The PDK used here is ASAP7 with modified .lib files: the timing, capacitance and power values were changed, while the .lef, .gds and wire RC files are unchanged. All results below are for the modified .lib, and differ from what the original PDK gives.

--- config.mk ---
export PLATFORM = asap7
export DESIGN_NAME = seq_detector_prog
export DESIGN_NICKNAME = d
export VERILOG_FILES = /design/src/rtl/seq_detector_prog.sv
export SDC_FILE = /design/constraint.sdc
export NUM_CORES = 1
export LEC_CHECK = 0
export BUFFER_PORTS_ARGS = -buffer_cell BUFx2_ASAP7_75t_R
export CAP_MARGIN = 20
export CORE_MARGIN = 1
export CORE_UTILIZATION = 45
export CORNER = TC
export DETAILED_ROUTE_END_ITERATION = 8
export PLACE_DENSITY = 0.75
export SETUP_SLACK_MARGIN = 40.0
export SLEW_MARGIN = 20
export SYNTH_ARGS = -nofsm -noshare
export SYNTH_HDL_FRONTEND = slang
export SYNTH_SLANG_ARGS = --single-unit
export TC_NLDM_LIB_FILES = /design/modified/asap7sc7p5t_AO_RVT_TT_nldm_211120.lib /design/modified/asap7sc7p5t_INVBUF_RVT_TT_nldm_220122.lib /design/modified/asap7sc7p5t_OA_RVT_TT_nldm_211120.lib /design/modified/asap7sc7p5t_SIMPLE_RVT_TT_nldm_211120.lib /design/modified/asap7sc7p5t_SEQ_RVT_TT_nldm_220123.lib
--- constraint.sdc ---
# times in ps, capacitances in fF
create_clock -name clk -period 820 [get_ports clk]
set_input_delay 246 -clock clk [delete_from_list [all_inputs] [get_ports clk]]
set_output_delay 246 -clock clk [all_outputs]
set_load 1 [all_outputs]
--- src/rtl/seq_detector_prog.sv ---
// Programmable serial bit-sequence detector (Mealy) with runtime-loadable pattern, length and overlap mode.
// Optional saturating match counter built when MATCH_COUNT_EN is defined.
module seq_detector_prog #(
    parameter  int MAX_LEN = 8,
    parameter  int CNT_W   = 8,
    localparam int LW      = $clog2(MAX_LEN + 1)
) (
    input  logic               clk,
    input  logic               rst,
    input  logic               in_valid,
    input  logic               xin,
    input  logic               cfg_load,
    input  logic [MAX_LEN-1:0] cfg_pattern,
    input  logic [LW-1:0]      cfg_len,
    input  logic               cfg_overlap,
    output logic               cfg_err,
    output logic               armed,
    output logic               zout
`ifdef MATCH_COUNT_EN
    ,
    output logic [CNT_W-1:0]   match_count
`endif
);

    if (MAX_LEN < 2 || MAX_LEN > 32 || CNT_W < 1) begin : g_bad_param
        $error("seq_detector_prog: MAX_LEN must be 2..32 and CNT_W >= 1");
    end

    typedef enum logic [1:0] {S_IDLE, S_FILL, S_ARMED} state_t;

    state_t             state, state_n;
    logic [MAX_LEN-1:0] hist, hist_n, pattern, pattern_n;
    logic [MAX_LEN-1:0] mask, cand;
    logic [LW-1:0]      fill, fill_n, len, len_n, len_m1;
    logic               overlap, overlap_n, err_n, cfg_legal, match;

    assign len_m1    = len - LW'(1);
    assign cfg_legal = (cfg_len != '0) && (cfg_len <= LW'(MAX_LEN));
    assign cand      = {hist[MAX_LEN-2:0], xin};

    // Only the low len bits take part in the compare.
    always_comb begin
        mask = '0;
        for (int i = 0; i < MAX_LEN; i++)
            mask[i] = (i < int'(len));
    end

    assign match = ((cand ^ pattern) & mask) == '0;
    assign zout  = ~rst & (state == S_ARMED) & in_valid & ~cfg_load & match;

    always_comb begin
        state_n   = state;
        hist_n    = hist;
        fill_n    = fill;
        pattern_n = pattern;
        len_n     = len;
        overlap_n = overlap;
        err_n     = 1'b0;
        if (cfg_load) begin
            // A load always wins over a same-cycle data bit.
            if (cfg_legal) begin
                pattern_n = cfg_pattern;
                len_n     = cfg_len;
                overlap_n = cfg_overlap;
                hist_n    = '0;
                fill_n    = '0;
                state_n   = (cfg_len == LW'(1)) ? S_ARMED : S_FILL;
            end else begin
                err_n = 1'b1;
            end
        end else if (in_valid) begin
            case (state)
                S_FILL: begin
                    hist_n = cand;
                    fill_n = fill + LW'(1);
                    if (fill_n == len_m1)
                        state_n = S_ARMED;
                end
                S_ARMED: begin
                    hist_n = cand;
                    if (match && !overlap) begin
                        hist_n  = '0;
                        fill_n  = '0;
                        state_n = (len == LW'(1)) ? S_ARMED : S_FILL;
                    end
                end
                default: ;
            endcase
        end
    end

    always_ff @(posedge clk or posedge rst) begin
        if (rst) begin
            state   <= S_IDLE;
            hist    <= '0;
            fill    <= '0;
            pattern <= '0;
            len     <= '0;
            overlap <= 1'b0;
            cfg_err <= 1'b0;
            armed   <= 1'b0;
        end else begin
            state   <= state_n;
            hist    <= hist_n;
            fill    <= fill_n;
            pattern <= pattern_n;
            len     <= len_n;
            overlap <= overlap_n;
            cfg_err <= err_n;
            armed   <= (state_n == S_ARMED);
        end
    end

`ifdef MATCH_COUNT_EN
    always_ff @(posedge clk or posedge rst) begin
        if (rst)
            match_count <= '0;
        else if (cfg_load && cfg_legal)
            match_count <= '0;
        else if (zout && !(&match_count))
            match_count <= match_count + CNT_W'(1);
    end
`endif

endmodule

--- asap7_excerpts/config.mk ---
# Excerpt of asap7/config.mk
# A value set with ?= is a default, which the design's own settings replace.
export DONT_USE_CELLS          = *x1p*_ASAP7* *xp*_ASAP7*
export DONT_USE_CELLS          += SDF* ICG*
export PLACE_DENSITY ?= 0.60
export MIN_ROUTING_LAYER       ?= M2
export MIN_CLK_ROUTING_LAYER   ?= M4
export MAX_ROUTING_LAYER       ?= M7
--- asap7_excerpts/tech.lef ---
# Excerpt of asap7/lef/asap7_tech_1x_201209.lef
LAYER M1
  TYPE ROUTING ;
  DIRECTION VERTICAL ;
  PITCH 0.036 ;
  WIDTH 0.018 ;
END M1
LAYER M2
  TYPE ROUTING ;
  DIRECTION HORIZONTAL ;
  WIDTH 0.018 ;
  PITCH 0.045 0.036 ;
END M2
LAYER M3
  TYPE ROUTING ;
  DIRECTION VERTICAL ;
  PITCH 0.036 ;
  WIDTH 0.018 ;
END M3
LAYER M4
  TYPE ROUTING ;
  DIRECTION HORIZONTAL ;
  PITCH 0.048 ;
  WIDTH 0.024 ;
END M4
LAYER M5
  TYPE ROUTING ;
  DIRECTION VERTICAL ;
  PITCH 0.048 ;
  WIDTH 0.024 ;
END M5
LAYER M6
  TYPE ROUTING ;
  DIRECTION HORIZONTAL ;
  PITCH 0.064 ;
  WIDTH 0.032 ;
END M6
LAYER M7
  TYPE ROUTING ;
  DIRECTION VERTICAL ;
  PITCH 0.064 ;
  WIDTH 0.032 ;
  TYPE ROUTING ;
  DIRECTION VERTICAL ;
END M7
# Excerpt of asap7/lef/asap7sc7p5t_28_R_1x_220121a.lef
SITE asap7sc7p5t
  CLASS CORE ;
  SIZE 0.054 BY 0.270 ;
END asap7sc7p5t
--- asap7_excerpts/setRC.tcl ---
# Excerpt of asap7/setRC.tcl
# Resistance in kohm and capacitance in fF, per um of wire. Final timing uses extracted values instead.
set_layer_rc -layer M2 -resistance 4.62311E-02 -capacitance 1.84542E-01
set_layer_rc -layer M3 -resistance 3.63251E-02 -capacitance 1.53955E-01
set_layer_rc -layer M4 -resistance 2.03083E-02 -capacitance 1.89434E-01
set_layer_rc -layer M5 -resistance 1.93005E-02 -capacitance 1.71593E-01
set_layer_rc -layer M6 -resistance 1.18619E-02 -capacitance 1.76146E-01
set_layer_rc -layer M7 -resistance 1.25311E-02 -capacitance 1.47030E-01
set_wire_rc -signal -resistance 3.23151E-02 -capacitance 1.73323E-01
set_wire_rc -clock -resistance 5.13971E-02 -capacitance 1.44549E-01
--- asap7_excerpts/modified/cells.lib ---
/* modified .lib (not the original values) */
/* Excerpt of the modified library that the flow read. Cells: for some kinds of gate, the type with
   the most instances after synthesis of the first run. It also covers part of the worst setup path
   after layout of the first run. Delay tables are given for some arcs of that path, cut to the rows
   and columns near its slews and loads. Of an arc's conditions, only those that set its delay on
   the path are kept. The other tables are samples, cut to their first index points. All files have
   the units and conditions of the first. Everything else is left out. */
/* /design/modified/asap7sc7p5t_AO_RVT_TT_nldm_211120.lib (modified) */
library (asap7sc7p5t_AO_RVT_TT_nldm_211120) {
  delay_model : table_lookup;
  capacitive_load_unit (1,ff);
  leakage_power_unit : "1pW";
  time_unit : "1ps";
  voltage_unit : "1V";
  nom_voltage : 0.7;
  lu_table_template (delay_template_7x7_x1) {
    variable_1 : input_net_transition;
    variable_2 : total_output_net_capacitance;
  }
  cell (AO21x1_ASAP7_75t_R) {
    area : 0.08748;
    leakage_power () {
      value : 90.9998;
    }
    pin (Y) {
      direction : output;
      function : "(A1 * A2) + (B)";
      timing () {
        related_pin : "A1";
        timing_sense : positive_unate;
        timing_type : combinational;
        cell_rise (delay_template_7x7_x1) {
          index_1 ("5, 10, 20");
          index_2 ("0.72, 1.44");
          values ( \
            "13.9677, 16.7091", \
            "14.8958, 17.6359", \
            "16.6006, 19.3436" \
          );
        }
      }
    }
    pin (A1) {
      direction : input;
      capacitance : 0.722832;
      rise_capacitance : 0.722832;
      fall_capacitance : 0.711723;
    }
    pin (A2) {
      direction : input;
      capacitance : 0.741026;
      rise_capacitance : 0.741026;
      fall_capacitance : 0.740493;
    }
    pin (B) {
      direction : input;
      capacitance : 0.741958;
      rise_capacitance : 0.733863;
      fall_capacitance : 0.741958;
    }
  }
}
/* /design/modified/asap7sc7p5t_INVBUF_RVT_TT_nldm_220122.lib (modified) */
library (asap7sc7p5t_INVBUF_RVT_TT_nldm_211120) {
  lu_table_template (delay_template_7x7_x1) {
    variable_1 : input_net_transition;
    variable_2 : total_output_net_capacitance;
  }
  cell (BUFx2_ASAP7_75t_R) {
    area : 0.0729;
    pin (Y) {
      direction : output;
      function : "A";
      timing () {
        related_pin : "A";
        timing_sense : positive_unate;
        timing_type : combinational;
        cell_rise (delay_template_7x7_x1) {
          index_1 ("5, 10");
          index_2 ("1.44, 2.88");
          values ( \
            "11.9974, 14.3463", \
            "13.2567, 15.5563" \
          );
        }
      }
    }
    pin (A) {
      direction : input;
      capacitance : 0.502222;
      rise_capacitance : 0.502222;
      fall_capacitance : 0.502176;
    }
  }
  cell (BUFx6f_ASAP7_75t_R) {
    area : 0.1458;
    leakage_power () {
      value : 282.398;
    }
    pin (Y) {
      direction : output;
      function : "A";
    }
    pin (A) {
      direction : input;
      capacitance : 1.1307;
      rise_capacitance : 1.12959;
      fall_capacitance : 1.1307;
    }
  }
  cell (INVx1_ASAP7_75t_R) {
    area : 0.04374;
    leakage_power () {
      value : 25.0678;
    }
    pin (Y) {
      direction : output;
      function : "!A";
      timing () {
        related_pin : "A";
        timing_sense : negative_unate;
        timing_type : combinational;
        cell_rise (delay_template_7x7_x1) {
          index_1 ("5, 10");
          index_2 ("0.72, 1.44, 2.88");
          values ( \
            "7.11436, 10.1365, 16.0428", \
            "8.96034, 11.9644, 17.8323" \
          );
        }
      }
    }
    pin (A) {
      direction : input;
      capacitance : 0.650924;
      rise_capacitance : 0.650924;
      fall_capacitance : 0.650629;
    }
  }
}
/* /design/modified/asap7sc7p5t_OA_RVT_TT_nldm_211120.lib (modified) */
library (asap7sc7p5t_OA_RVT_TT_nldm_211120) {
  lu_table_template (delay_template_7x7_x1) {
    variable_1 : input_net_transition;
    variable_2 : total_output_net_capacitance;
  }
  power_lut_template (power_template_7x7_x1) {
    variable_1 : input_transition_time;
    variable_2 : total_output_net_capacitance;
  }
  cell (OA21x2_ASAP7_75t_R) {
    area : 0.10206;
    leakage_power () {
      value : 161.818;
    }
    pin (Y) {
      direction : output;
      function : "(A1 * B) + (A2 * B)";
      internal_power () {
        related_pin : "B";
        when : "(!A1 * A2)";
        rise_power (power_template_7x7_x1) {
          index_1 ("5, 10");
          index_2 ("1.44, 2.88");
          values ( \
            "0.125291, 0.131346", \
            "0.12262, 0.128492" \
          );
        }
      }
    }
    pin (A1) {
      direction : input;
      capacitance : 0.593512;
      rise_capacitance : 0.585445;
      fall_capacitance : 0.593512;
    }
    pin (A2) {
      direction : input;
      capacitance : 0.625833;
      rise_capacitance : 0.624799;
      fall_capacitance : 0.625833;
    }
    pin (B) {
      direction : input;
      capacitance : 0.61274;
      rise_capacitance : 0.61274;
      fall_capacitance : 0.604669;
    }
  }
  cell (OA22x2_ASAP7_75t_R) {
    area : 0.1458;
    pin (Y) {
      direction : output;
      function : "(A1 * B1) + (A1 * B2) + (A2 * B1) + (A2 * B2)";
      timing () {
        related_pin : "A2";
        timing_sense : positive_unate;
        timing_type : combinational;
        when : "(!A1 * B1 * !B2)";
        cell_rise (delay_template_7x7_x1) {
          index_1 ("5, 10, 20");
          index_2 ("1.44, 2.88");
          values ( \
            "17.6385, 20.6596", \
            "18.9788, 21.9694", \
            "21.4997, 24.4904" \
          );
        }
      }
    }
    pin (A1) {
      direction : input;
      capacitance : 0.585541;
      rise_capacitance : 0.578417;
      fall_capacitance : 0.585541;
    }
    pin (A2) {
      direction : input;
      capacitance : 0.626873;
      rise_capacitance : 0.626873;
      fall_capacitance : 0.626246;
    }
    pin (B1) {
      direction : input;
      capacitance : 0.535163;
      rise_capacitance : 0.535077;
      fall_capacitance : 0.535163;
    }
    pin (B2) {
      direction : input;
      capacitance : 0.593485;
      rise_capacitance : 0.593485;
      fall_capacitance : 0.586211;
    }
  }
}
/* /design/modified/asap7sc7p5t_SIMPLE_RVT_TT_nldm_211120.lib (modified) */
library (asap7sc7p5t_SIMPLE_RVT_TT_nldm_211120) {
  lu_table_template (delay_template_7x7_x1) {
    variable_1 : input_net_transition;
    variable_2 : total_output_net_capacitance;
  }
  power_lut_template (power_template_7x7_x1) {
    variable_1 : input_transition_time;
    variable_2 : total_output_net_capacitance;
  }
  cell (AND4x1_ASAP7_75t_R) {
    area : 0.10206;
    leakage_power () {
      value : 85.6789;
    }
    pin (Y) {
      direction : output;
      function : "(A * B * C * D)";
      timing () {
        related_pin : "C";
        timing_sense : positive_unate;
        timing_type : combinational;
        cell_rise (delay_template_7x7_x1) {
          index_1 ("5, 10, 20");
          index_2 ("0.72, 1.44, 2.88");
          values ( \
            "18.3473, 20.9692, 25.3652", \
            "18.9939, 21.6078, 26.006", \
            "20.1429, 22.7553, 27.1492" \
          );
        }
      }
    }
    pin (A) {
      direction : input;
      capacitance : 0.743275;
      rise_capacitance : 0.741829;
      fall_capacitance : 0.743275;
    }
    pin (B) {
      direction : input;
      capacitance : 0.690651;
      rise_capacitance : 0.690651;
      fall_capacitance : 0.676461;
    }
    pin (C) {
      direction : input;
      capacitance : 0.68663;
      rise_capacitance : 0.68663;
      fall_capacitance : 0.670112;
    }
    pin (D) {
      direction : input;
      capacitance : 0.709724;
      rise_capacitance : 0.709724;
      fall_capacitance : 0.693503;
    }
  }
  cell (NAND2x1_ASAP7_75t_R) {
    area : 0.08748;
    leakage_power () {
      value : 93.0602;
    }
    pin (Y) {
      direction : output;
      function : "(!A) + (!B)";
      timing () {
        related_pin : "A";
        timing_sense : negative_unate;
        timing_type : combinational;
        cell_rise (delay_template_7x7_x1) {
          index_1 ("5, 10");
          index_2 ("0.72, 1.44, 2.88");
          values ( \
            "6.33003, 8.13819, 11.6649", \
            "7.37642, 9.24394, 12.7589" \
          );
        }
      }
    }
    pin (A) {
      direction : input;
      capacitance : 1.01989;
      rise_capacitance : 1.01989;
      fall_capacitance : 0.98259;
    }
    pin (B) {
      direction : input;
      capacitance : 1.02004;
      rise_capacitance : 1.01851;
      fall_capacitance : 1.02004;
    }
  }
  cell (NOR3x1_ASAP7_75t_R) {
    area : 0.16038;
    leakage_power () {
      value : 81.5068;
    }
    pin (Y) {
      direction : output;
      function : "(!A * !B * !C)";
      timing () {
        related_pin : "A";
        timing_sense : negative_unate;
        timing_type : combinational;
        cell_rise (delay_template_7x7_x1) {
          index_1 ("5, 10, 20");
          index_2 ("0.72, 1.44");
          values ( \
            "6.13944, 8.14124", \
            "7.04177, 9.09907", \
            "8.64762, 11.0135" \
          );
        }
      }
    }
    pin (A) {
      direction : input;
      capacitance : 1.13162;
      rise_capacitance : 1.13162;
      fall_capacitance : 1.12897;
    }
    pin (B) {
      direction : input;
      capacitance : 1.09926;
      rise_capacitance : 1.05519;
      fall_capacitance : 1.09926;
    }
    pin (C) {
      direction : input;
      capacitance : 1.06227;
      rise_capacitance : 1.01355;
      fall_capacitance : 1.06227;
    }
  }
  cell (OR2x2_ASAP7_75t_R) {
    area : 0.08748;
    leakage_power () {
      value : 130.662;
    }
    pin (Y) {
      direction : output;
      function : "(A) + (B)";
      timing () {
        related_pin : "A";
        timing_sense : positive_unate;
        timing_type : combinational;
        cell_rise (delay_template_7x7_x1) {
          index_1 ("5, 10, 20");
          index_2 ("1.44, 2.88, 5.76");
          values ( \
            "12.8962, 15.2477, 19.4543", \
            "14.1258, 16.4884, 20.697", \
            "16.4729, 18.8051, 23.0118" \
          );
        }
      }
    }
    pin (A) {
      direction : input;
      capacitance : 0.673934;
      rise_capacitance : 0.658959;
      fall_capacitance : 0.673934;
    }
    pin (B) {
      direction : input;
      capacitance : 0.692616;
      rise_capacitance : 0.692616;
      fall_capacitance : 0.691013;
    }
  }
  cell (TIEHIx1_ASAP7_75t_R) {
    area : 0.04374;
    leakage_power () {
      value : 0.42088;
    }
    pin (H) {
      direction : output;
      function : "1";
    }
  }
  cell (XNOR2x2_ASAP7_75t_R) {
    area : 0.16038;
    leakage_power () {
      value : 219.979;
    }
    pin (Y) {
      direction : output;
      function : "(A * B) + (!A * !B)";
      internal_power () {
        related_pin : "B";
        when : "!A";
        rise_power (power_template_7x7_x1) {
          index_1 ("5, 10, 20");
          index_2 ("1.44, 2.88");
          values ( \
            "0.391753, 0.398023", \
            "0.388586, 0.394596", \
            "0.383922, 0.389932" \
          );
        }
      }
    }
    pin (A) {
      direction : input;
      capacitance : 0.865663;
      rise_capacitance : 0.86187;
      fall_capacitance : 0.865663;
    }
    pin (B) {
      direction : input;
      capacitance : 0.83691;
      rise_capacitance : 0.83691;
      fall_capacitance : 0.743835;
    }
  }
  cell (XOR2x2_ASAP7_75t_R) {
    area : 0.16038;
    pin (Y) {
      direction : output;
      function : "(A * !B) + (!A * B)";
      timing () {
        related_pin : "B";
        timing_sense : negative_unate;
        timing_type : combinational;
        when : "A";
        cell_rise (delay_template_7x7_x1) {
          index_1 ("5, 10");
          index_2 ("1.44, 2.88");
          values ( \
            "25.0516, 27.9701", \
            "26.3917, 29.3104" \
          );
        }
      }
    }
    pin (A) {
      direction : input;
      capacitance : 0.819545;
      rise_capacitance : 0.746841;
      fall_capacitance : 0.819545;
    }
    pin (B) {
      direction : input;
      capacitance : 0.865108;
      rise_capacitance : 0.865108;
      fall_capacitance : 0.85826;
    }
  }
}
/* /design/modified/asap7sc7p5t_SEQ_RVT_TT_nldm_220123.lib (modified) */
library (asap7sc7p5t_SEQ_RVT_TT_nldm_220123) {
  lu_table_template (delay_template_7x7) {
    variable_1 : input_net_transition;
    variable_2 : total_output_net_capacitance;
  }
  power_lut_template (passive_power_template_7x1) {
    variable_1 : input_transition_time;
  }
  cell (DFFASRHQNx1_ASAP7_75t_R) {
    area : 0.37908;
    leakage_power () {
      value : 201.988;
    }
    pin (QN) {
      direction : output;
      function : "IQN";
      timing () {
        related_pin : "CLK";
        timing_sense : non_unate;
        timing_type : rising_edge;
        cell_rise (delay_template_7x7) {
          index_1 ("5, 10, 20");
          index_2 ("0.72, 1.44, 2.88");
          values ( \
            "49.2346, 54.2137, 62.4015", \
            "50.8903, 55.8678, 64.0612", \
            "54.1115, 59.1056, 67.2901" \
          );
        }
      }
    }
    pin (CLK) {
      direction : input;
      capacitance : 0.467528;
      rise_capacitance : 0.467528;
      fall_capacitance : 0.465707;
      internal_power () {
        when : "(!D * !RESETN * !SETN * !QN)";
        rise_power (passive_power_template_7x1) {
          index_1 ("5, 10, 20");
          values ( \
            "0.242983, 0.240338, 0.235897" \
          );
        }
      }
    }
    pin (D) {
      direction : input;
      capacitance : 0.567296;
      rise_capacitance : 0.567296;
      fall_capacitance : 0.564343;
    }
    pin (RESETN) {
      direction : input;
      capacitance : 0.747188;
      rise_capacitance : 0.747188;
      fall_capacitance : 0.744697;
    }
    pin (SETN) {
      direction : input;
      capacitance : 1.09024;
      rise_capacitance : 1.08801;
      fall_capacitance : 1.09024;
    }
    ff (IQN,IQNN) {
      clear : "!SETN";
      clocked_on : "CLK";
      next_state : "!D";
      preset : "!RESETN";
    }
  }
}
Results with the modified .lib:
# Word level (Yosys, flattened, before mapping)
# Index checks and enable logic that the tools add are counted.
classes:
  n_addsub: 2
  n_lt_le_gt_ge: 9
  eq_ne: 8
  muxes: 20
  bitwise: 8
  n_reduce_logical: 10
ops:
  columns: ["operator", "count"]
  rows:
  - ["$mux W7", 4]
  - ["$lt A3 B4 Y1 const A", 4]
  - ["$mux W4", 4]
  - ["$mux W2", 7]
  - ["$pmux W7 S2", 1]
  - ["$and A8 B8 Y8", 1]
  - ["$eq A4 B1 Y1 const B", 2]
  - ["$logic_not A8 Y1", 1]
  - ["$lt A1 B4 Y1 const A", 2]
  - ["$lt A2 B4 Y1 const A", 2]
  - ["$pmux W4 S2", 1]
  - ["$xor A8 B8 Y8", 1]
  - ["$add A4 B1 Y4 const B", 1]
  - ["$and A1 B1 Y1", 4]
  - ["$eq A2 B2 Y1 const B", 2]
  - ["$eq A4 B4 Y1", 1]
  - ["$le A4 B4 Y1 const B", 1]
  - ["$pmux W2 S2", 1]
  - ["$reduce_and A4 Y1", 1]
  - ["$reduce_bool A4 Y1", 1]
  - ["$sub A4 B1 Y4 const B", 1]
  - ["$ne A3 B2 Y1 const B", 1]
  - ["$reduce_and A3 Y1", 1]
  - ["$reduce_bool A3 Y1", 1]
  - ["8 further kinds", 11]
word_totals:
  reg_bits: 28
  inputBits: 18
  wordCells: 65

# Depth between registers and ports, before layout
# Gate-level depths: netlist of the first run.
depth:
  word_depth: 9
  depth_mapped: 8
  ltp_nobuf: 6

# Least setup slack after synthesis of the first run
# Ideal clock, no wire load.
synth_path:
  path_type: "input to output"
  from: "in rst"
  to: "out zout"
  t_arrival_ps: 371.6
  required_ps: 574.0
  path_slack_ps: 202.4
  stages: 2
  path_buffers: 0
  cell_sequence: "INVx1 > AND4x1"
synth_between:
  elab_chain_cells: 5
synth_lines:
  columns: ["item", "line", "source"]
  rows:
  - ["start, declared", "9", "input logic rst,"]
  - ["$not A1 Y1", "49", "assign zout = ~rst & (state == S_ARMED) & in_valid & ~cfg_load & match;"]
  - ["$and A1 B1 Y1 (4 in series)", "49", null]
  - ["end, declared", "18", "output logic zout"]
# Every way passes these cells.

# Worst setup path after layout of the first run
layout_path:
  from: "in xin"
  to: "out zout"
layout_between:
  elab_chain_cells: 4
layout_lines:
  columns: ["item", "line", "source"]
  rows:
  - ["start, declared", "11", "input logic xin,"]
  - ["$xor A8 B8 Y8", "48", "assign match = ((cand ^ pattern) & mask) == '0;"]
  - ["$and A8 B8 Y8", "48", null]
  - ["$logic_not A8 Y1", "48", null]
  - ["$and A1 B1 Y1", "49", null]
# Every way passes these cells.

# The excerpt's cells in the synthesized netlist of the first run
synth_cells_by_type:
  columns: ["cell", "count", "area_um2"]
  rows:
  - ["DFFASRHQNx1", 28, 10.614]
  - ["OA21x2", 20, 2.041]
  - ["NAND2x1", 16, 1.400]
  - ["INVx1", 16, 0.700]
  - ["AO21x1", 12, 1.050]
  - ["XNOR2x2", 9, 1.443]
  - ["AND4x1", 7, 0.714]
  - ["BUFx6f", 5, 0.729]
  - ["OR2x2", 4, 0.350]
  - ["OA22x2", 2, 0.292]
  - ["BUFx2", 2, 0.146]
  - ["NOR3x1", 1, 0.160]
  - ["XOR2x2", 1, 0.160]
  - ["TIEHIx1", 1, 0.044]
  - ["other types (27)", 46, 5.657]
  - ["total", 170, 25.500]

# Worst setup path after layout of the first run, arc by arc
# With extracted wires. A load is pins plus wire; the timer also models wire resistance, so a delay can differ from the table's value at that load.
layout_launch:
  path_type: "input to output"
  port_arrival_ps: 246.0
layout_arcs:
  columns: ["cell", "arc", "edges", "input_wire_delay_ps", "input_transition_ps", "load_cap_fF", "arc_delay_ps", "out_arrival_ps"]
  rows:
  - ["BUFx2", "A to Y", "fall to fall", 0.1, 0.2, 1.81, 12.3, 258.3]
  - ["XOR2x2", "B to Y", "fall to rise", 0.2, 7.8, 0.87, 24.6, 283.2]
  - ["OA22x2", "A2 to Y", "rise to rise", 0.1, 7.9, 2.38, 20.2, 303.5]
  - ["AND4x1", "C to Y", "rise to rise", 0.3, 14.4, 0.90, 20.2, 324.0]
  - ["AND4x1", "D to Y", "rise to rise", 0.1, 10.1, 0.63, 18.9, 342.9]
  - ["BUFx2", "A to Y", "rise to rise", 0.0, 9.2, 1.24, 12.7, 355.6]
layout_path_end:
  t_arrival_ps: 355.8
  required_ps: 574.0
  path_slack_ps: 218.2

Results with the modified .lib:
==> results of run 1 <==
[worst max-delay path, delay by kind of cell]
family                 cells  cell delay [ps]
AND/OR/NAND/NOR            2               39
buffers and inverters      2               25
AO/OA/AOI/OAI              1               20
XOR/XNOR                   1               25
[layout by cell type, fill, tap and decap left out, types with 2 or more instances in the layout]
cell type,count
AND4x1,7
OAI21x1,3
XOR2x1,2
NAND2x1,16
AO21x1,12
XNOR2x2,9
OR3x1,2
OA21x2,20
OA22x2,2
OR2x2,4
BUFx2,23
AND3x1,6
INVx1,16
DFFASRHQNx1,28
AO32x2,7
TIEHIx1,28
XNOR2x1,3
AND2x2,3
[routing by layer]
metal | GRT usage | wire length [µm] | vias to the layer above
M7 | 0 | 0 | -
M6 | 0 | 0 | 0
M5 | 0.0211 | 13 | 0
M4 | 0.0170 | 33 | 13
M3 | 0.118 | 206 | 92
M2 | 0.132 | 158 | 914
M1 | - | - | 639
[cell type report]
cell class | instances | share of cell area
tie cells | 28 | 0.0423
clock buffers | 3 | 0.00756
well taps | 54 | 0.0544
repair buffers | 21 | 0.0534
flip-flops and latches | 28 | 0.367
inverters | 19 | 0.0332
multi-input cells | 113 | 0.442
[sequential cells by signal, indices dropped and copies added, names as in the netlist]
name / flops
fill: 4
cfg_err: 1
len: 4
armed: 1
overlap: 1
pattern: 8
hist: 7
state: 2
[path summary, 6_finish.rpt]
kind                                     startpoint             endpoint  slack [ps]  cells past startpoint
max in group asynchronous                       rst  hist[5]$_DFFE_PP0P_         570                      3
worst min-delay path            fill[3]$_DFFE_PP0P_  fill[3]$_DFFE_PP0P_          53                      1
worst max-delay path                            xin                 zout         218                      6
worst max register to register   len[1]$_DFFE_PP0P_  hist[5]$_DFFE_PP0P_         561                      6
worst min register to register  fill[3]$_DFFE_PP0P_  fill[3]$_DFFE_PP0P_          53                      1
min in group asynchronous                       rst  fill[1]$_DFFE_PP0P_         220                      3
[per-stage QoR]
step / util / area (µm²) / power (mW) / hold slack [ps] / setup WS, ps
after CTS: 0.533 / 28.9 / 0.102 / 53.9 / 218
final: 0.533 / 28.9 / 0.101 / 53.5 / 218
after global routing: 0.533 / 28.9 / 0.105 / 54.5 / 215
after floorplan: - / 26.7 / 0.0851 / 53.7 / 202
after detailed placement: 0.529 / 28.7 / 0.0889 / 55.9 / 218
after global placement: 0.529 / 28.7 / 0.0885 / 55.0 / 219
[power breakdown]
part / internal (mW) / leakage [nW] / total (mW) / switching (mW)
Sequential: 0.0368 / 3.31 / 0.0476 / 0.0108
Combinational: 0.0184 / 11.2 / 0.0403 / 0.0219
Clock: 0.00217 / 0.141 / 0.0132 / 0.0110
Total: 0.0574 / 14.7 / 0.101 / 0.0437
[cell usage after synthesis, types with 2 or more instances]
library cell,number
XNOR2x2,9
OA22x2,2
AND3x1,6
BUFx2,2
OA21x2,20
XNOR2x1,3
XOR2x1,2
AND2x2,3
OR3x1,2
INVx1,16
OR2x2,4
DFFASRHQNx1,28
OAI21x1,3
NAND2x1,16
AO21x1,12
BUFx6f,5
AO32x2,7
AND4x1,7
[logic make-up (layout without fill, tap and decap cells)]
group,Yosys count,in the layout
buf+inv,28,43
other cells,1,28
flops,28,28
compound gates,53,53
simple gates,45,45
xor+xnor,15,15
==> reports/summary.txt, run 1 <==
Die ar. = 90.8 µm²
Top Ports = 21
global route overflow = 0
Reg area = 10.6 µm²
clk root buf = BUFx2
post-synthesis xor/xnor area fraction = 0.0972
initial core utilization = 0.469
diodes inserted = 0
CTS Buf Count = 3
post-synthesis compound-gate area fraction = 0.237
synth top area cells = DFFASRHQNx1, OA21x2, XNOR2x2
max incr delay on CP = 25 ps
Hold-fix buffers, CTS = 0
Worst-Margin Slew = 96.9 ps
core area = 54.3 µm²
first-pass GRT wire length = 685 µm
Max FO, Critical Path = 3
Final Skew = 4.14 ps
simple-gate share of the synthesized area = 0.168
Final #Nets = 232
Port Buffers = 20
area share of the largest cell type after synthesis = 0.416
GRT Util Overall = 0.0591
final setup fails = 0
Die Ht = 9.53 µm
CP Cell Sequence = BUFx2 > XOR2x2 > OA22x2 > AND4x1 > AND4x1 > BUFx2
Power Density = 3490 nW/µm²
# rows = 27
CP Capture Type = primary output
Post-DRT Antenna Nets = 0
Worst path slowest cell = XOR2x2
vias in the first global route = 1558
Async SR Flop Fraction = 1.00
H-tree Lvls = 1
drt pass-1 iters = 3
footprint of the multi-input gates = 12.8 µm²
adder-cell area share of the yosys netlist = 0
Synth warnings = 1
Post-Place Cells = 263
Cells after Synth = 170
post-layout min period = 602 ps
Worst-path clk slew = 31 ps
cts repair resizes = 0
crit path launch type = input port
filler cell count = 285
ys flop type = DFFASRHQNx1
register area share after synthesis = 0.416
Max Clk Rate = 1.66 GHz
Die X = 9.53 µm
CTS tree = done
Residual DRC = 0
Area Overhead vs Synth = 13.5%
post-synthesis cell type count = 41
count of pins over their slew limit = 0
worst path required time = 574 ps
Detailed Place HPWL = 313 µm
Final period util = 0.734
Via density = 6.23
WL final = 411 µm
mapped cell area = 25.5 µm²
critical path class = in -> out
final std cells w/o fill = 266
RSZ-0062 raised after global routing = no
Seq cells post-synth = 28
Rel. slew slack = 0.697
Final Hold Viols = 0
Setup TNS = 0 ps
fraction of layout cells with a size suffix above 1 = 0.382
Hold WC Path Type = reg -> reg
Lkg Pwr = 14.7 nW
syn avg cell area = 0.150 µm²
main combinational cell family by area after synthesis = compound AO/OA/AOI/OAI gates
Max-Cap Viols = 0
Peak VDD IR = 0.757 mV
first-iteration detailed-routing DRC count = 16
clk buf depth = 2
Post-CTS Setup Bufs = 0
top cell type by total area after synthesis = DFFASRHQNx1
WP data arrival = 356 ps
routed len/inst = 1.55 µm
outcome = completed
Final GP Congestion = 0.530
largest net degree at the start of global routing = 30
Worst-Skew Late Latency = 35 ps
CTS sink count = 28
Via Count = 1658
Note: power is estimated with default switching activity, not from simulation.
==> run 2: changes to the inputs <==
Settings changed: ABC_AREA set to 1, PLACE_DENSITY 0.75 to 0.74.
Clock period 820 ps to 580 ps, I/O delays scaled along.
Results with the modified .lib:
==> run 2 against run 1 <==
Final area is 6.8% higher. Worst setup slack lost 95 ps. Global-route usage hardly changed. Critical path type unchanged. Total power increased by 50%. Sequential share of layout area fell by 2.3 points. Die area is 3.1% higher. Synthesized cell count grew 16%. Utilization is 0.42 points higher. Highest routed layer unchanged. Via count increased by 2.6%.
==> reports/summary.txt, run 2 <==
Cells after Synth = 197 (+16%)
post-layout min period = 457 ps
Final Hold Viols = 0 (unchanged)
Setup TNS = 0 ps (unchanged)
Worst-path clk slew = 36 ps (+5 ps)
post-synthesis cell type count = 28 (-32%)
# rows = 28 (+3.7%)
drt pass-1 iters = 2 (-1)
Die ar. = 93.5 µm² (+3.1%)
fraction of layout cells with a size suffix above 1 = 0.228 (-0.154)
clock share of power = 0.144 (+0.014)
first-iteration detailed-routing DRC count = 27 (+11)
Detailed Place HPWL = 319 µm (+2.0%)
net switching power = 72.1 µW (+65%)
H-tree Lvls = 1 (unchanged)
Power Density = 4920 nW/µm² (+41%)
largest net degree at the start of global routing = 30 (unchanged)
Post-Place Cells = 298 (+13%)
CP Capture Type = primary output
Largest regs = pattern (8), hist (7)
synth top area cells = DFFASRHQNx1, NOR2x1, AO21x1
cell count of the worst reg-to-reg path = 10 (+4)
Via Count = 1701 (+2.6%)
Post-DRT Antenna Nets = 0 (unchanged)
cts repair resizes = 0 (unchanged)
Max-Cap Viols = 0 (unchanged)
initial core utilization = 0.460 (-0.00916)
Hold WC Path Type = reg -> reg
Rel. slew slack = 0.798 (+0.100)
Die X = 9.67 µm (+1.5%)
final setup fails = 0 (unchanged)
mapped cell area = 26.5 µm² (+3.9%)
Max FO, Critical Path = 10 (+7)
crit path launch type = input port
routed len/inst = 1.35 µm (-13%)
hold_sp = fill[2]$_DFFE_PP0P_
Seq pwr share = 0.404 (-0.067)
Lkg Pwr = 14.9 nW (+1.7%)
ys flop type = DFFASRHQNx1
most frequent cells in the layout = NOR2x1, DFFASRHQNx1, TIEHIx1, INVx1, BUFx2
commonest non-fill, non-tap cell in the layout = NOR2x1
commonest cells in the netlist = NOR2x1, DFFASRHQNx1, INVx1, AO21x1
Async SR Flop Fraction = 1.00 (unchanged)
CP Cell Sequence = BUFx2 > INVx1 > AND3x1 > AND4x1 > BUFx2
most used cell, CP = BUFx2
critical path class = in -> out
global route overflow = 0 (unchanged)
CTS tree = done
Max Clk Rate = 2.19 GHz
WL final = 407 µm (-0.97%)
CTS sink count = 28 (unchanged)
Residual DRC = 0 (unchanged)
syn avg cell area = 0.134 µm² (-10%)
GRT Util Overall = 0.0596 (+0.000480)
Sw Ratio = 0.474 (+0.0415)
Peak VDD IR = 1.13 mV (+49%)
reg-to-reg endpoint = fill[1]$_DFFE_PP0P_
register area share after synthesis = 0.401 (-0.0156)
WHS Path Cells = 1 (unchanged)
max incr delay on CP = 30 ps (+6 ps)
CTS Buf Count = 3 (unchanged)
Via density = 5.63 (-9.6%)
area share of the largest cell type after synthesis = 0.401 (-0.0156)
diodes inserted = 0 (unchanged)
Worst-Skew Late Latency = 38 ps (+2 ps)
count leader, synth = NOR2x1
WL M4 = 26 µm (-21%)
Final GP Congestion = 0.517 (-2.6%)
WP data arrival = 283 ps (-73 ps)
outcome = completed
first-pass GRT wire length = 717 µm (+4.7%)
Final #Nets = 265 (+14%)
count of pins over their slew limit = 0 (unchanged)
clk root buf = BUFx2
RSZ-0062 raised after global routing = no
Hold Crit Endpoint = fill[2]$_DFFE_PP0P_
top cell type by total area after synthesis = DFFASRHQNx1
CP delay by family, top = buffers and inverters
WP buf/inv = 3 (+1)
largest reg by FF count = pattern
worst path required time = 406 ps (-168 ps)
core area = 57.6 µm² (+6.0%)
Worst path slowest cell = INVx1
M2 wire length = 171 µm (+8.2%)
WL M3 = 194 µm (-5.8%)
combinational share of power = 0.452 (+0.053)
vias in the first global route = 1629 (+4.6%)
Worst-Margin Slew = 64.7 ps (-32.1 ps)
reg-to-reg slack, setup = 338 ps (-223 ps)
Post-CTS Setup Bufs = 0 (unchanged)
Port Buffers = 20 (unchanged)
clk buf depth = 2 (unchanged)
Seq cells post-synth = 28 (unchanged)
Hold-fix buffers, CTS = 0 (unchanged)
Area Overhead vs Synth = 16.7%
Largest register FFs = 8 (unchanged)
final std cells w/o fill = 302 (+14%)
RR Startpoint = len[3]$_DFFE_PP0P_
Die Ht = 9.67 µm (+1.5%)
Int Power = 80.0 µW (+39%)
Final period util = 0.788
Final Skew = 5.04 ps (+0.901 ps)
Top Ports = 21 (unchanged)
Synth warnings = 1 (unchanged)
-- run 2: changes by cell type after synthesis, moves of 7 or more --
cell,previous run,this run
NOR2x1,1,39
OA21x2,20,0
AO32x2,7,0
AO21x1,12,21
INVx1,16,23
AND3x1,6,15
-- run 2: cell families (layout without fill, tap and decap cells) --
logic type | after synthesis | after routing | share of synthesized area
xor gates and xnor gates | 16 | 16 | 0.0980
other | 1 | 28 | 0.00165
AOI/OAI and AO/OA | 30 | 30 | 0.111
buffers and inverters | 33 | 55 | 0.0644
DFF | 28 | 28 | 0.401
and+or+nand+nor | 89 | 89 | 0.325
-- run 2: worst reg2reg max path: stages, from the launching register on --
cell and delay [ps]:
DFFASRHQNx1 85, INVx2 27, OAI21x1 16, NOR2x1 8
NOR2x1 9, NAND3x1 10, NOR2x1 16, INVx2 11
AOI21x1 29, NAND2x1 12, OAI21x1 7
-- run 2: worst max-delay path by stage --
stage,slack (ps),end,startpoint,cells after the start
finish,123,zout,cfg_load,5
global route,118,zout,xin,8
CTS,123,zout,cfg_load,5
detailed placement,123,zout,cfg_load,5
global placement,124,zout,cfg_load,5
floorplan,109,zout,rst,2
-- run 2: area by class of cell --
cell class	count	area, µm²
clock buffers	3	0.219
multi-input cells	135	14.1
repair buffers	21	1.55
tie cells	28	1.22
clock inverters	1	0.0729
inverters	30	1.47
fillers	327	26.7
well taps	56	1.63
flip-flops and latches	28	10.6
-- run 2: power by group through the flow --
stage	Sequential (mW)	Combinational, mW	Clock (mW)
after floorplan	0.0615	0.0621	0
after global placement	0.0630	0.0685	0
after detailed placement	0.0631	0.0689	0
after CTS	0.0617	0.0692	0.0224
after global routing	0.0625	0.0729	0.0238
final	0.0614	0.0688	0.0220
-- run 2: through the flow --
step / total power, mW / instance area (µm²) / worst slack, ps / util / hold WS (ps)
floorplan: 0.124 / 27.7 / 109 / - / 51.5
global placement: 0.131 / 30.6 / 124 / 0.532 / 53.6
detailed placement: 0.132 / 30.6 / 123 / 0.532 / 53.7
CTS: 0.153 / 30.9 / 123 / 0.537 / 51.0
global route: 0.159 / 30.9 / 118 / 0.537 / 54.1
finish: 0.152 / 30.9 / 123 / 0.537 / 50.5
-- run 2: layer usage --
| layer | GRT usage | share of wire | vias to the layer above |
|---|---|---|---|
| M7 | 0 | 0 | - |
| M6 | 0 | 0 | 0 |
| M5 | 0.0188 | 0.034 | 0 |
| M4 | 0.0153 | 0.064 | 15 |
| M3 | 0.115 | 0.48 | 58 |
| M2 | 0.142 | 0.42 | 946 |
| M1 | - | - | 682 |
==> run 3: changes to the inputs <==
Clock period 580 ps to 470 ps, I/O delays scaled along.
Results with the modified .lib:
==> run 3 against run 2 <==
Routed wire length decreased by 1.2%. Clock skew is 0.95 ps lower. Critical path depth stayed put. Count of clock-buffer cells in the layout stayed put. Via count rose by 0.88%. Final area did not move. Register-to-register slack worse by 110 ps. First-iteration DRC count increased by 56%. Global-route usage down 0.22 points. Hold slack improved by 0.99 ps. Critical endpoint unchanged.
==> reports/summary.txt, run 3 (synthesis results as in run 2) <==
dpl cell area = 30.6 µm² (unchanged)
GRT Util Overall = 0.0574 (-0.00218)
filler cell count = 331 (+1.2%)
WL final = 402 µm (-1.2%)
Top Ports = 21 (unchanged)
Largest regs = pattern (8), hist (7)
CP delay by family, top = buffers and inverters
CP Cell Sequence = BUFx2 > INVx1 > AND3x1 > AND4x1 > BUFx2
cts repair resizes = 0 (unchanged)
clk root buf = BUFx2
Worst-Margin Slew = 66.8 ps (+2.08 ps)
Peak VDD IR = 1.35 mV (+20%)
Final GP Congestion = 0.505 (-2.3%)
CTS tree = done
Via density = 5.68 (+0.88%)
Port Buffers = 20 (unchanged)
Setup TNS = 0 ps (unchanged)
WP buf/inv = 3 (unchanged)
Hold-fix buffers, CTS = 0 (unchanged)
Final period util = 0.833
most used cell, CP = BUFx2
Max-Cap Viols = 0 (unchanged)
Worst-Skew Late Latency = 37 ps (about the same)
RR Startpoint = len[3]$_DFFE_PP0P_
Rel. slew slack = 0.791 (-0.00649)
Via Count = 1716 (+0.88%)
outcome = completed
Final Skew = 4.10 ps (-0.945 ps)
reg-to-reg slack, setup = 229 ps (-109 ps)
global route overflow = 0 (unchanged)
CTS sink count = 28 (unchanged)
crit path launch type = input port
Die X = 9.67 µm (unchanged)
footprint of the multi-input gates = 14.1 µm² (unchanged)
largest net degree at the start of global routing = 29 (-3.3%)
Largest register FFs = 8 (unchanged)
initial core utilization = 0.460 (unchanged)
# rows = 28 (unchanged)
Hold WC Path Type = reg -> reg
WP data arrival = 251 ps (-32 ps)
core area = 57.6 µm² (unchanged)
drt pass-1 iters = 2 (unchanged)
Worst-path clk slew = 35 ps (about the same)
Post-CTS Setup Bufs = 0 (unchanged)
Area Overhead vs Synth = 16.7% (unchanged)
H-tree Lvls = 1 (unchanged)
Reg area = 10.6 µm² (unchanged)
launch point of the worst path = cfg_load
vias in the first global route = 1638 (+0.55%)
final setup fails = 0 (unchanged)
Final #Nets = 265 (unchanged)
WL M3 = 196 µm (+1.0%)
WL M4 = 28 µm (+7.7%)
Max FO, Critical Path = 10 (unchanged)
post-layout min period = 392 ps
Power Density = 6050 nW/µm² (+23%)
diodes inserted = 0 (unchanged)
Worst path slowest cell = INVx1
Final Hold Viols = 0 (unchanged)
CP Capture Type = primary output
fraction of layout cells with a size suffix above 1 = 0.228 (unchanged)
first-pass GRT wire length = 677 µm (-5.6%)
count of pins over their slew limit = 0 (unchanged)
clk buf depth = 2 (unchanged)
largest reg by FF count = pattern
worst hold slack = 51.5 ps (+0.993 ps)
first-iteration detailed-routing DRC count = 42 (+56%)
post-layout util = 0.537 (unchanged)
Post-DRT Antenna Nets = 0 (unchanged)
RSZ-0062 raised after global routing = no
Detailed Place HPWL = 314 µm (-1.8%)
max incr delay on CP = 31 ps (about the same)
Max Clk Rate = 2.55 GHz
commonest non-fill, non-tap cell in the layout = NOR2x1
final instance area = 30.9 µm² (unchanged)
critical path class = in -> out
worst path required time = 329 ps (-77 ps)
Die ar. = 93.5 µm² (unchanged)
Die Ht = 9.67 µm (unchanged)
Lkg Pwr = 14.9 nW (unchanged)
CTS Buf Count = 3 (unchanged)
routed len/inst = 1.33 µm (-1.2%)
hold_sp = fill[2]$_DFFE_PP0P_
M2 wire length = 162 µm (-5.3%)
Residual DRC = 0 (unchanged)
most frequent cells in the layout = NOR2x1, DFFASRHQNx1, TIEHIx1, INVx1, BUFx2
==> run 3: cell counts in the layout (fill, tap and decap cells not counted) <==
Identical to the previous run, type by type.
==> run 3: per-layer routing <==
metal / GRT usage / vias to the layer above / part of all wire
M7: 0 / - / 0
M6: 0 / 0 / 0
M5: 0.0211 / 0 / 0.037
M4: 0.0144 / 18 / 0.070
M3: 0.115 / 68 / 0.49
M2: 0.130 / 949 / 0.40
M1: - / 681 / -
==> run 3: where the power goes <==
part           internal [mW]  total [mW]  switching (mW)
sequential            0.0616      0.0758          0.0142
clock                0.00457      0.0267          0.0221
combinational         0.0326      0.0846          0.0520
==> run 3: layout make-up <==
type / count / area share
tap: 56 / 0.0528
inverter: 30 / 0.0476
clock inverter: 1 / 0.00236
multi-input combinational: 135 / 0.457
sequential: 28 / 0.343
timing repair buffer: 21 / 0.0500
tie: 28 / 0.0396
clock buffer: 3 / 0.00708
==> run 3: metrics by stage <==
stage / power [mW] / std cells / worst slack [ps]
floorplan: 0.153 / 224 / 64.6
global placement: 0.162 / 298 / 80.1
detailed placement: 0.162 / 298 / 78.4
CTS: 0.189 / 302 / 78.2
global route: 0.195 / 302 / 73.1
finish: 0.187 / 302 / 78.3
==> run 3: path summary, 6_finish.rpt <==
kind / end / depth (start not counted)
max: zout / 5
min: fill[2]$_DFFE_PP0P_ / 1
max reg2reg: fill[0]$_DFFE_PP0P_ / 10
min reg2reg: fill[2]$_DFFE_PP0P_ / 1
max in group asynchronous: pattern[7]$_DFFE_PP0P_ / 3
min in group asynchronous: fill[0]$_DFFE_PP0P_ / 3
